[src/rtl/arb_rr4.sv]
`default_nettype none
// ============================================================================
//  Module      : arb_rr4
//  Description : Four-requester round-robin arbiter with a bounded hold time.
//                Requests are scanned in rotating priority order starting at
//                a rotation pointer; the first active request wins. The grant
//                is registered (one-hot plus 2-bit index). A current owner
//                that keeps requesting is revoked after MAX_HOLD cycles
//                whenever another requester is waiting, so no client can
//                starve the others.
//
//  Parameters  : MAX_HOLD - max consecutive grant cycles while another
//                           request is pending (0 = never preempt)
//                CW       - hold counter width, 2**CW must exceed MAX_HOLD
//
//  Ports       : clk       in   rising-edge clock
//                reset     in   asynchronous active-high reset
//                en        in   arbitration enable (0 blocks new grants)
//                req[3:0]  in   request vector, held while resource wanted
//                gnt[3:0]  out  registered one-hot grant
//                gnt_id    out  binary index of owner (00 when no grant)
//                gnt_valid out  high whenever gnt is non-zero
//                preempt   out  one-cycle pulse in the cycle a grant is
//                               revoked by hold timeout (combinational)
//
//  Revision    : 1.0 - initial release
// ============================================================================

module arb_rr4 #(
    parameter int MAX_HOLD = 4,
    parameter int CW       = 3
) (
    input  logic       clk,
    input  logic       reset,
    input  logic       en,
    input  logic [3:0] req,
    output logic [3:0] gnt,
    output logic [1:0] gnt_id,
    output logic       gnt_valid,
    output logic       preempt
);

    // ------------------------------------------------------------------------
    // Constants
    // ------------------------------------------------------------------------
    // Hold count at which a waiting requester may take the resource away.
    localparam logic [CW-1:0] c_hold_max   = CW'(MAX_HOLD);
    // Saturation value of the hold counter. With preemption disabled the
    // counter simply runs up to all-ones and parks there.
    localparam logic [CW-1:0] c_hold_sat   = (MAX_HOLD == 0) ? {CW{1'b1}} : c_hold_max;
    localparam logic          c_timeout_en = (MAX_HOLD != 0);
    localparam logic [CW-1:0] c_hold_one   = CW'(1);

    // ------------------------------------------------------------------------
    // State encoding
    // ------------------------------------------------------------------------
    typedef enum logic [0:0] {
        ST_IDLE  = 1'b0,   // no owner, outputs at zero
        ST_GRANT = 1'b1    // owner is r_gnt_id
    } state_t;

    state_t        r_state;
    state_t        w_state_nxt;
    logic [1:0]    r_ptr;
    logic [1:0]    w_ptr_nxt;
    logic [CW-1:0] r_hold_cnt;
    logic [CW-1:0] w_hold_nxt;
    logic [3:0]    r_gnt;
    logic [3:0]    w_gnt_nxt;
    logic [1:0]    r_gnt_id;
    logic [1:0]    w_gnt_id_nxt;
    logic          w_preempt;

    // ------------------------------------------------------------------------
    // Rotating-priority selection.
    // Returns {found, index}: the first set bit of vec when scanning
    // start, start+1, start+2, start+3 (mod 4). The loop runs from the
    // farthest offset down to the nearest so that the nearest set bit is
    // the last assignment and therefore wins.
    // ------------------------------------------------------------------------
    function automatic logic [2:0] f_sel(input logic [1:0] start,
                                         input logic [3:0] vec);
        logic [2:0] res;
        logic [1:0] idx;
        res = 3'b000;
        for (int k = 3; k >= 0; k--) begin
            idx = start + 2'(k);
            if (vec[idx]) begin
                res = {1'b1, idx};
            end
        end
        return res;
    endfunction

    // ------------------------------------------------------------------------
    // Request views used by the decision logic
    // ------------------------------------------------------------------------
    logic [3:0] w_owner_oh;     // one-hot of current owner
    logic [3:0] w_others;       // requests excluding the current owner
    logic [1:0] w_rot;          // index just after the owner
    logic [2:0] w_sel_idle;     // winner when starting from the pointer
    logic [2:0] w_sel_hand;     // winner for a handover away from the owner
    logic       w_owner_req;    // owner still wants the resource
    logic       w_timeout;      // hold limit reached with someone waiting

    assign w_owner_oh  = 4'b0001 << r_gnt_id;
    assign w_others    = req & ~w_owner_oh;
    assign w_rot       = r_gnt_id + 2'd1;
    assign w_sel_idle  = f_sel(r_ptr, req);
    // The owner's own bit is masked so that a request edge for the owner
    // in the release cycle cannot re-grant it immediately.
    assign w_sel_hand  = f_sel(w_rot, w_others);
    assign w_owner_req = req[r_gnt_id];
    assign w_timeout   = c_timeout_en && (r_hold_cnt == c_hold_max) &&
                         en && (|w_others);

    // ------------------------------------------------------------------------
    // Next-state / output decode
    // ------------------------------------------------------------------------
    always_comb begin
        w_state_nxt  = r_state;
        w_ptr_nxt    = r_ptr;
        w_hold_nxt   = r_hold_cnt;
        w_gnt_nxt    = r_gnt;
        w_gnt_id_nxt = r_gnt_id;
        w_preempt    = 1'b0;

        case (r_state)
            ST_IDLE: begin
                w_gnt_nxt    = 4'b0000;
                w_gnt_id_nxt = 2'b00;
                w_hold_nxt   = '0;
                if (en && w_sel_idle[2]) begin
                    w_state_nxt  = ST_GRANT;
                    w_gnt_nxt    = 4'b0001 << w_sel_idle[1:0];
                    w_gnt_id_nxt = w_sel_idle[1:0];
                    w_hold_nxt   = c_hold_one;
                end
            end

            ST_GRANT: begin
                if (!w_owner_req) begin
                    // Release takes precedence over timeout, so preempt
                    // stays low even if the hold limit was also reached.
                    w_ptr_nxt = w_rot;
                    if (en && w_sel_hand[2]) begin
                        // Direct handover, no idle cycle in between.
                        w_gnt_nxt    = 4'b0001 << w_sel_hand[1:0];
                        w_gnt_id_nxt = w_sel_hand[1:0];
                        w_hold_nxt   = c_hold_one;
                    end else begin
                        w_state_nxt  = ST_IDLE;
                        w_gnt_nxt    = 4'b0000;
                        w_gnt_id_nxt = 2'b00;
                        w_hold_nxt   = '0;
                    end
                end else if (w_timeout) begin
                    // w_timeout guarantees a waiting requester, so the
                    // handover selection always finds a winner here.
                    w_preempt    = 1'b1;
                    w_ptr_nxt    = w_rot;
                    w_gnt_nxt    = 4'b0001 << w_sel_hand[1:0];
                    w_gnt_id_nxt = w_sel_hand[1:0];
                    w_hold_nxt   = c_hold_one;
                end else begin
                    // Keep the grant; the counter saturates so that a long
                    // uncontested hold is preempted immediately once a
                    // competitor shows up.
                    if (r_hold_cnt != c_hold_sat) begin
                        w_hold_nxt = r_hold_cnt + c_hold_one;
                    end
                end
            end

            default: begin
                w_state_nxt  = ST_IDLE;
                w_gnt_nxt    = 4'b0000;
                w_gnt_id_nxt = 2'b00;
                w_hold_nxt   = '0;
            end
        endcase
    end

    // ------------------------------------------------------------------------
    // State register
    // ------------------------------------------------------------------------
    always_ff @(posedge clk or posedge reset) begin
        if (reset) begin
            r_state    <= ST_IDLE;
            r_ptr      <= 2'b00;
            r_hold_cnt <= '0;
            r_gnt      <= 4'b0000;
            r_gnt_id   <= 2'b00;
        end else begin
            r_state    <= w_state_nxt;
            r_ptr      <= w_ptr_nxt;
            r_hold_cnt <= w_hold_nxt;
            r_gnt      <= w_gnt_nxt;
            r_gnt_id   <= w_gnt_id_nxt;
        end
    end

    // ------------------------------------------------------------------------
    // Outputs
    // ------------------------------------------------------------------------
    assign gnt       = r_gnt;
    assign gnt_id    = r_gnt_id;
    assign gnt_valid = |r_gnt;
    // Gated by state so that the pulse is low in IDLE regardless of
    // how the handover decode is later extended.
    assign preempt   = (r_state == ST_GRANT) && w_preempt;

endmodule

`default_nettype wire

[config.mk]
export PLATFORM = asap7
export DESIGN_NAME = arb_rr4
export DESIGN_NICKNAME = d
export VERILOG_FILES = /design/src/rtl/arb_rr4.sv
export SDC_FILE = /design/constraint.sdc
export NUM_CORES = 1
export LEC_CHECK = 0
export ABC_AREA = 1
export BUFFER_PORTS_ARGS = -buffer_cell BUFx2_ASAP7_75t_R
export CAP_MARGIN = 20
export CORE_ASPECT_RATIO = 0.7
export CORE_MARGIN = 2
export CORE_UTILIZATION = 33
export CORNER = BC
export DETAILED_ROUTE_END_ITERATION = 6
export GPL_TIMING_DRIVEN = 1
export HOLD_SLACK_MARGIN = 8.0
export PLACE_DENSITY = 0.64
export SLEW_MARGIN = 20
export SYNTH_ARGS = -nofsm -noshare
export SYNTH_HDL_FRONTEND = slang
export SYNTH_SLANG_ARGS = --single-unit
export TNS_END_PERCENT = 5
[constraint.sdc]
# times in ps, capacitances in fF
create_clock -name clk -period 340 [get_ports clk]
set_clock_uncertainty 5 [all_clocks]
set_input_delay 68 -clock clk [delete_from_list [all_inputs] [get_ports clk]]
set_output_delay 68 -clock clk [all_outputs]
set_load 2 [all_outputs]
* Yosys cells after proc, flatten, opt, wreduce, memory -nomap -nowiden
Index checks and enable logic that the tools add are counted.
** Storage, ports and cells
- Flip-flop bits (word level) :: 12
- Word-level logic and storage cells :: 92
- Input bits :: 7
** Cells by class
- Bitwise operators :: 3
- $lt $le $gt $ge :: 9
- Reductions and logical operators :: 8
- Equal/unequal tests :: 5
- Add/subtract/negate cells :: 8
- Shifts and indexed selects :: 3
- Mux-type cells :: 51
** Operators with widths (number)
- $mux 3 :: 11
- $lt 2x3->1 const B :: 9
- $bmux 1 s2 :: 9
- $mux 1 :: 17
- $mux 4 :: 4
- $mux 2 :: 6
- $shl 1x2->4 const A :: 3
- $add 2x2->2 const B :: 4
- $pmux 4 s2 :: 1
- $reduce_or 4->1 :: 2
- $add 2x1->2 const B :: 3
- $pmux 3 s2 :: 1
- $logic_and 1x1->1 :: 5
- $and 4x4->4 :: 1
- $ne 4x2->1 const B :: 1
- $not 4->4 :: 1
- $pmux 2 s2 :: 1
- $add 3x1->3 const B :: 1
- $eq 3x3->1 const B :: 1
- $ne 3x2->1 const B :: 1
- $ne 3x3->1 const B :: 1
- $ne 2x1->1 const B :: 1
- $pmux 1 s2 :: 1
- $reduce_and 2->1 :: 1
- $not 1->1 :: 1

* Longest topological paths before layout
Gate-level depths: netlist (run 1).
- Word-level depth :: 13
- Gate-level depth with buffers :: 12

* Worst setup path before layout (run 1)
OpenSTA, ideal clock, no wires.
- Path kind :: input to output
- Start :: input port req[3]
- End :: output port preempt
- Path buffers :: 0
- Arrival :: 146.8 ps
- Data required time :: 267.0 ps
- Stages on the path :: 6
- Slack :: 120.2 ps
- Cell sequence :: INVx1 > NOR2x1 > AOI21x1 > AOI21x1 > NAND2x1 > NOR2x1
** Between the ends
- Word-level cells in the longest chain between the ends :: 7
- Elaborated cells between the ends (all ways) :: 9
** Ends and longest elaborated chain
- start, declared :: RTL line 36 : input logic [3:0] req,
- $and 4x4->4 :: RTL line 107 : assign w_others = req & ~w_owner_oh;
- $reduce_or 4->1 :: RTL line 115 : en && (|w_others);
- $logic_and 1x1->1 :: RTL line 115
- $mux 1 :: RTL line 157 : end else if (w_timeout) begin
- $mux 1 (*) :: RTL line 142 : if (!w_owner_req) begin
- $mux 1 (*) :: RTL line 128 : case (r_state)
- $logic_and 1x1->1 (*) :: RTL line 211 : assign preempt = (r_state == ST_GRANT) && w_preempt;
- end, declared :: RTL line 40 : output logic preempt
Mark *: on every way between the ends. The rest lies on a longest branch, timed or not. The select of a mux whose other input is x is not followed.

* Worst setup path in the final report (run 1)
- Start :: register r_gnt_id[0] (netlist: gnt_id[0])
- End :: output port preempt
** Between the ends
- Word-level cells in the longest chain between the ends :: 9
- Elaborated cells between the ends (all ways) :: 11
** Ends and longest elaborated chain
- start, declared :: RTL line 70 : logic [1:0] r_gnt_id;
- start signal, assigned :: RTL line 199 : r_gnt_id <= w_gnt_id_nxt;
- $shl 1x2->4 :: RTL line 106 : assign w_owner_oh = 4'b0001 << r_gnt_id;
- $not 4->4 :: RTL line 107
- $and 4x4->4 :: RTL line 107
- $reduce_or 4->1 :: RTL line 115
- $logic_and 1x1->1 :: RTL line 115
- $mux 1 :: RTL line 157
- $mux 1 (*) :: RTL line 142
- $mux 1 (*) :: RTL line 128
- $logic_and 1x1->1 (*) :: RTL line 211
Marked as above.

==> results of run 1 <==
-- flip-flops by register name, summed over array words and instances (netlist names) --
| signal | flops |
|---|---|
| r_ptr | 2 |
| r_hold_cnt | 3 |
| gnt | 4 |
| r_state | 1 |
| gnt_id | 2 |
-- area by class of cell --
class | instances | area share
Inverter | 27 | 0.0640
Sequential cell | 12 | 0.208
Clock buffer | 4 | 0.0180
Tap cell | 46 | 0.0614
Timing Repair Buffer | 14 | 0.0467
Multi-Input combinational cell | 119 | 0.578
Tie cell | 12 | 0.0240
-- cell usage after synthesis, types with 3 or more instances --
cell | number | area (um^2)
AND2x2 | 11 | 0.962
AO21x1 | 3 | 0.262
AOI21x1 | 25 | 2.92
BUFx6f | 3 | 0.437
DFFASRHQNx1 | 12 | 4.55
INVx1 | 22 | 0.962
INVx2 | 3 | 0.175
NAND2x1 | 29 | 2.54
NAND2x2 | 4 | 0.583
NOR2x1 | 17 | 1.49
OAI21x1 | 14 | 1.63
-- how the worst max path moves through the flow --
stage          startpoint   endpoint  slack [ps]
3_5_place_dp    gnt_id[0]  gnt_id[1]          72
4_1_cts         gnt_id[0]    preempt          41
5_1_grt         gnt_id[0]    preempt          33
3_3_place_gp    gnt_id[0]  gnt_id[1]          74
6_report        gnt_id[0]    preempt          43
2_1_floorplan      req[3]    preempt         120
-- per-layer routing --
metal | up-vias | share of wire | GRT usage
M1 | 550 | - | -
M2 | 726 | 0.45 | 0.0761
M3 | 42 | 0.46 | 0.0567
M4 | 16 | 0.045 | 0.0124
M5 | 0 | 0.039 | 0.00769
M6 | 0 | 0 | 0
M7 | - | 0 | 0
-- through the flow --
step | instance area (um^2) | hold slack, ps | util | setup WS, ps
4_1_cts | 21.9 | 44.2 | 0.386 | 41.5
3_3_place_gp | 21.5 | 44.1 | 0.379 | 74.4
5_1_grt | 21.9 | 45.9 | 0.386 | 33.1
3_5_place_dp | 21.5 | 44.0 | 0.379 | 72.4
6_report | 21.9 | 43.8 | 0.386 | 42.9
2_1_floorplan | 20.1 | 42.6 | - | 120
-- critical path, delay by kind of cell (launching register included) --
kind | cells | cell delay (ps)
buf+inv | 1 | 16
flops | 1 | 82
compound gates | 2 | 38
simple gates | 3 | 56
-- cells by family after synthesis --
logic type                count (synthesis)  share of synthesized area
and+or+nand+nor                          70                      0.348
AOI/OAI and AO/OA                        47                      0.281
buffers and inverters                    32                      0.121
DFF                                      12                      0.232
xor gates and xnor gates                  2                     0.0164
other                                     1                    0.00223
-- power by group through the flow --
stage | sequential [mW] | combinational [mW] | clock, mW
finish | 0.127 | 0.446 | 0.0437
global route | 0.130 | 0.471 | 0.0466
CTS | 0.127 | 0.450 | 0.0447
detailed placement | 0.129 | 0.449 | 0
global placement | 0.129 | 0.448 | 0
floorplan | 0.104 | 0.445 | 0
==> reports/qor.txt, run 1 <==
worst-skew pair later-pin latency: 31 ps
PwrDens: 28,200 nW/um^2
core area: 56.7 um^2
WP data required: 267 ps
crit path max-delay cell type: DFFASRHQNx1
number of gates resized after CTS: 0
Initial Util: 0.346
relative slew slack: 0.690
CP Capture Type: output pin
Max-Cap Viols: 0
Slew @ Worst Pin: 99.2 ps
Area Growth Syn to Fin: 11.6%
Critical Path AT: 224 ps
Crit Path Category: reg2out
average size of a mapped cell: 0.119 um^2
nets: 196
Worst R2R Setup Slack: 70 ps
Reg clk slew, reported paths: 18 ps
Post-DP HPWL: 287 um
Switching Share: 0.546
footprint of the multi-input gates: 12.6 um^2
setup_tns: 0 ps
drt total wl: 334 um
post-layout total power: 617 uW
Top Ports: 15
Hold Path Depth: 2
CP max stage delay: 82 ps
GPL Wtd Cong: 0.531
ant diodes: 0
YS warnings: 1
CTS tree: done
GRT overflow: 0
unrepaired setup endpoints after global routing: no
filler instances: 289
DRC violations left: 0
ys async rst share: 1.00
CP max FO: 7
leak pwr: 11.4 nW
Cells after Synth: 164
IO Port Bufs: 14
layout cell share with drive strength beyond 1: 0.261
total CTS buffers: 3
most used flip-flop cell after synthesis: DFFASRHQNx1
first-pass GRT wire length: 583 um
Reg-to-Reg End: gnt_id[1]
router iterations before antenna repair: 2
most common cell after layout, fill and taps aside: NAND2x1
Clk pwr share: 0.071
Die X: 13.2 um
vias in the first global route: 1,265
Worst R2R Path Depth: 8
Hold Path End: gnt[3]
DR WL M3: 155 um
post-synth cell types: 27
Logic pwr share: 0.723
Final Non-Filler Cells: 234
Critical Path Start Type: register
sequential standard cell area: 4.55 um^2
reg2reg start: gnt_id[0]
M4 WL: 15 um
Std-Cell Rows: 23
HP Class: reg2reg
cell-internal power: 280 uW
per-cell routed wire length: 1.43 um
CTS Buffer Depth: 2
final hold violation count: 0
pin count of the biggest net entering global routing: 15
Antenna Violating Nets Remaining: 0
Period Utilization, post-route: 0.874
Sequential Power Share: 0.206
Via density: 5.70
clock root buffer: BUFx2
share of the yosys chip area belonging to registers: 0.232
Slew Viols, Final: 0
via count: 1,334
Placed Cells: 230
H-tree depth: 1
postcts setup bufs: 0
wire length on M2: 151 um
IR drop worst, VDD: 6.91 mV
most frequent cells in the layout: NAND2x1 (29), AOI21x1 (25), INVx1 (22)
DIE AREA: 138 um^2
Setup-failing EPs final: 0
total track usage: 0.0315
worst-path cell chain: NAND2x1 > AO21x2 > OAI21x1 > NAND2x2 > NOR2x1 > BUFx2
initial DRC count: 16
hold bufs inserted after CTS: 0
#FFs+latches synth: 12
Vert. Die Dim: 10.4 um
highest clock rate: 3370 MHz
min cycle time layout: 297 ps
Mapped Area: 19.6 um^2
Sw Pwr: 337 uW
status: finished clean
CTS Sinks: 12
Min-Delay Startpoint: gnt[3]
No activity file was read; power rests on OpenSTA's default activity.
==> inputs of run 2 (changes only) <==
--- a/config.mk
+++ b/config.mk
@@ -8,7 +8,6 @@
 export ABC_AREA = 1
 export BUFFER_PORTS_ARGS = -buffer_cell BUFx2_ASAP7_75t_R
 export CAP_MARGIN = 20
-export CORE_ASPECT_RATIO = 0.7
 export CORE_MARGIN = 2
 export CORE_UTILIZATION = 33
 export CORNER = BC
==> run 2 against run 1 <==
  * Utilization is 0.92 points higher
  * Non-clock buffer count unchanged
  * Global-route usage down 0.18 points
  * Largest power group unchanged
  * Critical path type unchanged
==> reports/qor.txt, run 2 (synthesis gave the netlist of run 1 again) <==
DRC violations left: 0 (unchanged)
relative slew slack: 0.690 (about the same)
Reg-to-Reg End: gnt_id[1]
clock root buffer: BUFx2
grt peak-use layer: M3
CTS Sinks: 12 (unchanged)
number of gates resized after CTS: 0 (unchanged)
unrepaired setup endpoints after global routing: no
Crit Path Category: reg2out
Min-Delay Startpoint: gnt[2]
IO Port Bufs: 14 (unchanged)
postcts setup bufs: 0 (unchanged)
Initial Util: 0.353 (+0.00726)
CTS Buffer Depth: 2 (unchanged)
Hold Path End: gnt[2]
nets: 196 (unchanged)
GRT overflow: 0 (unchanged)
pin count of the biggest net entering global routing: 15 (unchanged)
core area: 55.5 um^2 (-2.1%)
max FFs per register: 4 (unchanged)
crit path max-delay cell type: DFFASRHQNx1
status: finished clean
total track usage: 0.0296 (-0.00184)
CTS tree: done
first-pass GRT wire length: 549 um (-5.8%)
Hold Path Depth: 2 (unchanged)
leak pwr: 11.3 nW (-1.3%)
Setup-failing EPs final: 0 (unchanged)
footprint of the multi-input gates: 12.6 um^2 (unchanged)
Antenna Violating Nets Remaining: 0 (unchanged)
Std-Cell Rows: 27 (+17%)
M4 usage: 0.00817 (-0.00419)
Worst Path Buf+Inv: 1 (unchanged)
Post-DP HPWL: 276 um (-3.8%)
HP Class: reg2reg
initial DRC count: 24 (+8)
IR drop worst, VDD: 3.91 mV (-43%)
Critical Path AT: 222 ps (-2 ps)
top cell family by delay on the critical path: flip-flops
most common cell after layout, fill and taps aside: NAND2x1
worst-path cell chain: NAND2x1 > AO21x2 > OAI21x1 > NAND2x2 > NOR2x1 > BUFx2
hold bufs inserted after CTS: 0 (unchanged)
WP data required: 267 ps (about the same)
H-tree depth: 1 (unchanged)
per-cell routed wire length: 1.27 um (-11%)
total CTS buffers: 3 (unchanged)
filler instances: 293 (+1.4%)
Via density: 5.31 (-6.8%)
drt total wl: 307 um (-8.1%)
Fin Hold WS: 44.2 ps (+0.410 ps)
DIE AREA: 137 um^2 (-0.71%)
Die X: 11.7 um (-11%)
most frequent cells in the layout: NAND2x1 (29), AOI21x1 (25), INVx1 (22)
ant diodes: 0 (unchanged)
Worst R2R Setup Slack: 72 ps (+2 ps)
CP max FO: 7 (unchanged)
grt M2 use: 0.0619 (-0.0142)
Reg clk slew, reported paths: 15 ps (-3 ps)
min cycle time layout: 295 ps (-1.58 ps)
Slew @ Worst Pin: 99.1 ps (-0.151 ps)
layout cell share with drive strength beyond 1: 0.257 (-0.00395)
sequential standard cell area: 4.55 um^2 (unchanged)
Area Growth Syn to Fin: 11.9%
Max-Cap Viols: 0 (unchanged)
Vert. Die Dim: 11.7 um (+12%)
vias in the first global route: 1,252 (-1.0%)
Slew Viols, Final: 0 (unchanged)
via count: 1,280 (-4.0%)
M3 usage: 0.0623 (+0.00564)
final hold violation count: 0 (unchanged)
Top Ports: 15 (unchanged)
CP max stage delay: 80 ps (-2 ps)
CP Capture Type: output pin
router iterations before antenna repair: 2 (unchanged)
PwrDens: 27,300 nW/um^2 (-3.2%)
highest clock rate: 3380 MHz (+0.54%)
GPL Wtd Cong: 0.512 (-3.5%)
Critical Path Start Type: register
reg2reg start: gnt_id[0]
Worst R2R Path Depth: 8 (unchanged)
worst-skew pair later-pin latency: 29 ps (-2 ps)
Period Utilization, post-route: 0.869 (-0.00465)
setup_tns: 0 ps (unchanged)
==> run 2: worst max-delay path by stage <==
stage,from,end,slack (ps),cells past startpoint
after global routing,gnt_id[0],preempt,38,6
after CTS,gnt_id[0],preempt,44,6
after global placement,gnt_id[0],gnt_id[1],76,8
after floorplan,req[3],preempt,120,6
after detailed placement,gnt_id[0],gnt_id[1],74,8
final,gnt_id[0],preempt,45,6
==> run 2: final cells by class <==
cell class	instances	area share
multi-input combinational	119	0.576
sequential	12	0.208
tap	54	0.0719
inverter	27	0.0639
timing repair buffer	14	0.0466
tie	12	0.0240
clock buffer	3	0.00998
==> run 2: worst register-to-register path, stage delays in order, from the launching register on <==
cell and delay, ps:
DFFASRHQNx1 80, NAND2x1 31, AO21x2 22, OAI21x1 17
NAND2x2 16, AOI21x1 34, INVx1 29, OAI21x1 14
OAI21x1 7
==> run 2: layer usage <==
| layer | part of all wire | vias to the layer above | wire, um |
|---|---|---|---|
| M4 | 0.055 | 16 | 17 |
| M7 | 0 | - | 0 |
| M2 | 0.38 | 671 | 117 |
| M3 | 0.52 | 44 | 160 |
| M6 | 0 | 0 | 0 |
| M1 | - | 549 | - |
| M5 | 0.039 | 0 | 12 |
==> run 2: power breakdown <==
part	switching, mW	leakage [nW]	internal, mW
Clock	0.0162	0.130	0.0119
Combinational	0.272	9.80	0.172
Sequential	0.0435	1.33	0.0831
==> run 2: stage by stage <==
| step | power (mW) | worst slack (ps) | cells | area (um^2) | util |
|---|---|---|---|---|---|
| after floorplan | 0.548 | 120 | 175 | 20.1 | - |
| after global placement | 0.576 | 75.9 | 238 | 21.7 | 0.391 |
| after detailed placement | 0.578 | 74.0 | 238 | 21.7 | 0.391 |
| after CTS | 0.605 | 44.0 | 241 | 21.9 | 0.395 |
| after global routing | 0.629 | 37.9 | 241 | 21.9 | 0.395 |
| final | 0.599 | 44.5 | 241 | 21.9 | 0.395 |
==> inputs of run 3 (changes only) <==
==> constraint.sdc (replaced) <==
# times in ps, capacitances in fF
create_clock -name clk -period 360 [get_ports clk]
set_clock_uncertainty 5 [all_clocks]
set_input_delay 72 -clock clk [delete_from_list [all_inputs] [get_ports clk]]
set_output_delay 72 -clock clk [all_outputs]
set_load 2 [all_outputs]
==> run 3 against run 2 <==
  * Worst setup slack better by 15 ps
  * Via count is 1.4% higher
  * Sequential share of layout area stayed put
  * Final cell count stayed put
  * Utilization stayed put
  * Largest cell class unchanged
  * Largest power group unchanged
  * Highest routed layer unchanged
==> reports/qor.txt, run 3 (synthesis gave the netlist of run 1 again) <==
status: finished clean
Top Ports: 15 (unchanged)
most common cell after layout, fill and taps aside: NAND2x1
min cycle time layout: 300 ps
Clk pwr share: 0.047 (about the same)
DIE AREA: 137 um^2 (unchanged)
Hold Path End: gnt[0]
Post-DP HPWL: 275 um (-0.18%)
PwrDens: 25,900 nW/um^2 (-5.3%)
cell-internal power: 252 uW (-5.5%)
Slew Viols, Final: 0 (unchanged)
final hold violation count: 0 (unchanged)
max FFs per register: 4 (unchanged)
crit path max-delay cell type: DFFASRHQNx1
leak pwr: 11.3 nW (unchanged)
Sequential Power Share: 0.211 (about the same)
IO Port Bufs: 14 (unchanged)
CP Launch Point: gnt_id[0]
clock root buffer: BUFx2
Critical Path AT: 223 ps (about the same)
CP max FO: 7 (unchanged)
vias in the first global route: 1,299 (+3.8%)
CTS Sinks: 12 (unchanged)
CTS tree: done
Logic pwr share: 0.742 (about the same)
relative slew slack: 0.687 (-0.00353)
Antenna Violating Nets Remaining: 0 (unchanged)
unrepaired setup endpoints after global routing: no
Via density: 5.39 (+1.4%)
Worst R2R Path Depth: 8 (unchanged)
first-pass GRT wire length: 554 um (+0.91%)
GRT overflow: 0 (unchanged)
Area Growth Syn to Fin: 11.9% (unchanged)
worst-path cell chain: NAND2x1 > AO21x2 > OAI21x1 > NAND2x2 > NOR2x1 > BUFx2
M4 WL: 15 um (-12%)
Worst R2R Setup Slack: 92 ps (+20 ps)
Crit Path Category: reg2out
core area: 55.5 um^2 (unchanged)
Vert. Die Dim: 11.7 um (unchanged)
Min-Delay Startpoint: gnt[0]
DRC violations left: 0 (unchanged)
DR WL M3: 163 um (+1.9%)
postcts setup bufs: 0 (unchanged)
drt total wl: 319 um (+3.9%)
Sw Pwr: 314 uW (-5.2%)
Reg-to-Reg End: gnt_id[1]
reg2reg start: gnt_id[0]
number of gates resized after CTS: 0 (unchanged)
Worst Path Buf+Inv: 1 (unchanged)
pin count of the biggest net entering global routing: 15 (unchanged)
WP data required: 283 ps (+16 ps)
nets: 196 (unchanged)
highest clock rate: 3330 MHz
filler instances: 308 (+5.1%)
Critical Path Start Type: register
per-cell routed wire length: 1.32 um (+3.9%)
post-layout total power: 567 uW (-5.3%)
IR drop worst, VDD: 3.49 mV (-11%)
router iterations before antenna repair: 3 (+1)
Setup-failing EPs final: 0 (unchanged)
initial DRC count: 26 (+8.3%)
CP Capture Type: output pin
GPL Wtd Cong: 0.522 (+1.9%)
CTS Buffer Depth: 2 (unchanged)
total track usage: 0.0304 (+0.000771)
Die X: 11.7 um (unchanged)
ant diodes: 0 (unchanged)
Std-Cell Rows: 27 (unchanged)
H-tree depth: 1 (unchanged)
worst-skew pair later-pin latency: 29 ps (about the same)
Max-Cap Viols: 0 (unchanged)
Period Utilization, post-route: 0.834
footprint of the multi-input gates: 12.6 um^2 (unchanged)
via count: 1,298 (+1.4%)
Reg clk slew, reported paths: 15 ps (about the same)
layout cell share with drive strength beyond 1: 0.257 (unchanged)
sequential standard cell area: 4.55 um^2 (unchanged)
Slew @ Worst Pin: 100 ps (+1.13 ps)
setup_tns: 0 ps (unchanged)
most frequent cells in the layout: NAND2x1 (29), AOI21x1 (25), INVx1 (22)
Switching Share: 0.555 (+0.000765)
total CTS buffers: 3 (unchanged)
top cell family by delay on the critical path: flip-flops
hold bufs inserted after CTS: 0 (unchanged)
HP Class: reg2reg
Hold Path Depth: 2 (unchanged)
CP max stage delay: 80 ps (about the same)
Initial Util: 0.353 (unchanged)
wire length on M2: 126 um (+7.7%)
==> run 3: per-stage QoR <==
stage               instance area (um^2)  hold slack (ps)   util  setup WS [ps]  instances
floorplan                           20.1             42.6      -            132        175
global placement                    21.7             44.7  0.391           92.1        238
detailed placement                  21.7             44.0  0.391           91.4        238
CTS                                 21.9             44.1  0.395           59.7        241
global route                        21.9             46.4  0.395           51.3        241
finish                              21.9             43.6  0.395           59.9        241
==> run 3: cell type report <==
type / instances / area share
tie: 12 / 0.0240
clock buffer: 3 / 0.00998
timing repair buffer: 14 / 0.0466
multi-input combinational: 119 / 0.576
tap: 54 / 0.0719
inverter: 27 / 0.0639
sequential: 12 / 0.208
==> run 3: worst max-delay path by stage <==
stage / slack [ps] / to / cells after the start
finish: 60 / preempt / 6
global route: 51 / preempt / 6
global placement: 92 / preempt / 8
floorplan: 132 / preempt / 6
CTS: 60 / preempt / 6
detailed placement: 91 / preempt / 8
==> run 3: power by group through the flow <==
stage               clock network, mW  registers, mW  logic, mW
floorplan                           0         0.0978      0.420
global placement                    0          0.122      0.422
detailed placement                  0          0.121      0.424
CTS                            0.0271          0.120      0.425
global route                   0.0291          0.122      0.445
finish                         0.0267          0.120      0.420
==> run 3: worst min-delay path: stages (launching register included) <==
cell	delay [ps]
DFFASRHQNx1	40
AND2x2	16
AOI21x1	5
==> run 3: routing by layer <==
metal | vias up | part of all wire | GRT usage
M4 | 16 | 0.047 | 0.00992
M6 | 0 | 0 | 0
M7 | - | 0 | 0
M2 | 694 | 0.39 | 0.0641
M3 | 39 | 0.51 | 0.0627
M1 | 549 | - | -
M5 | 0 | 0.041 | 0.0102
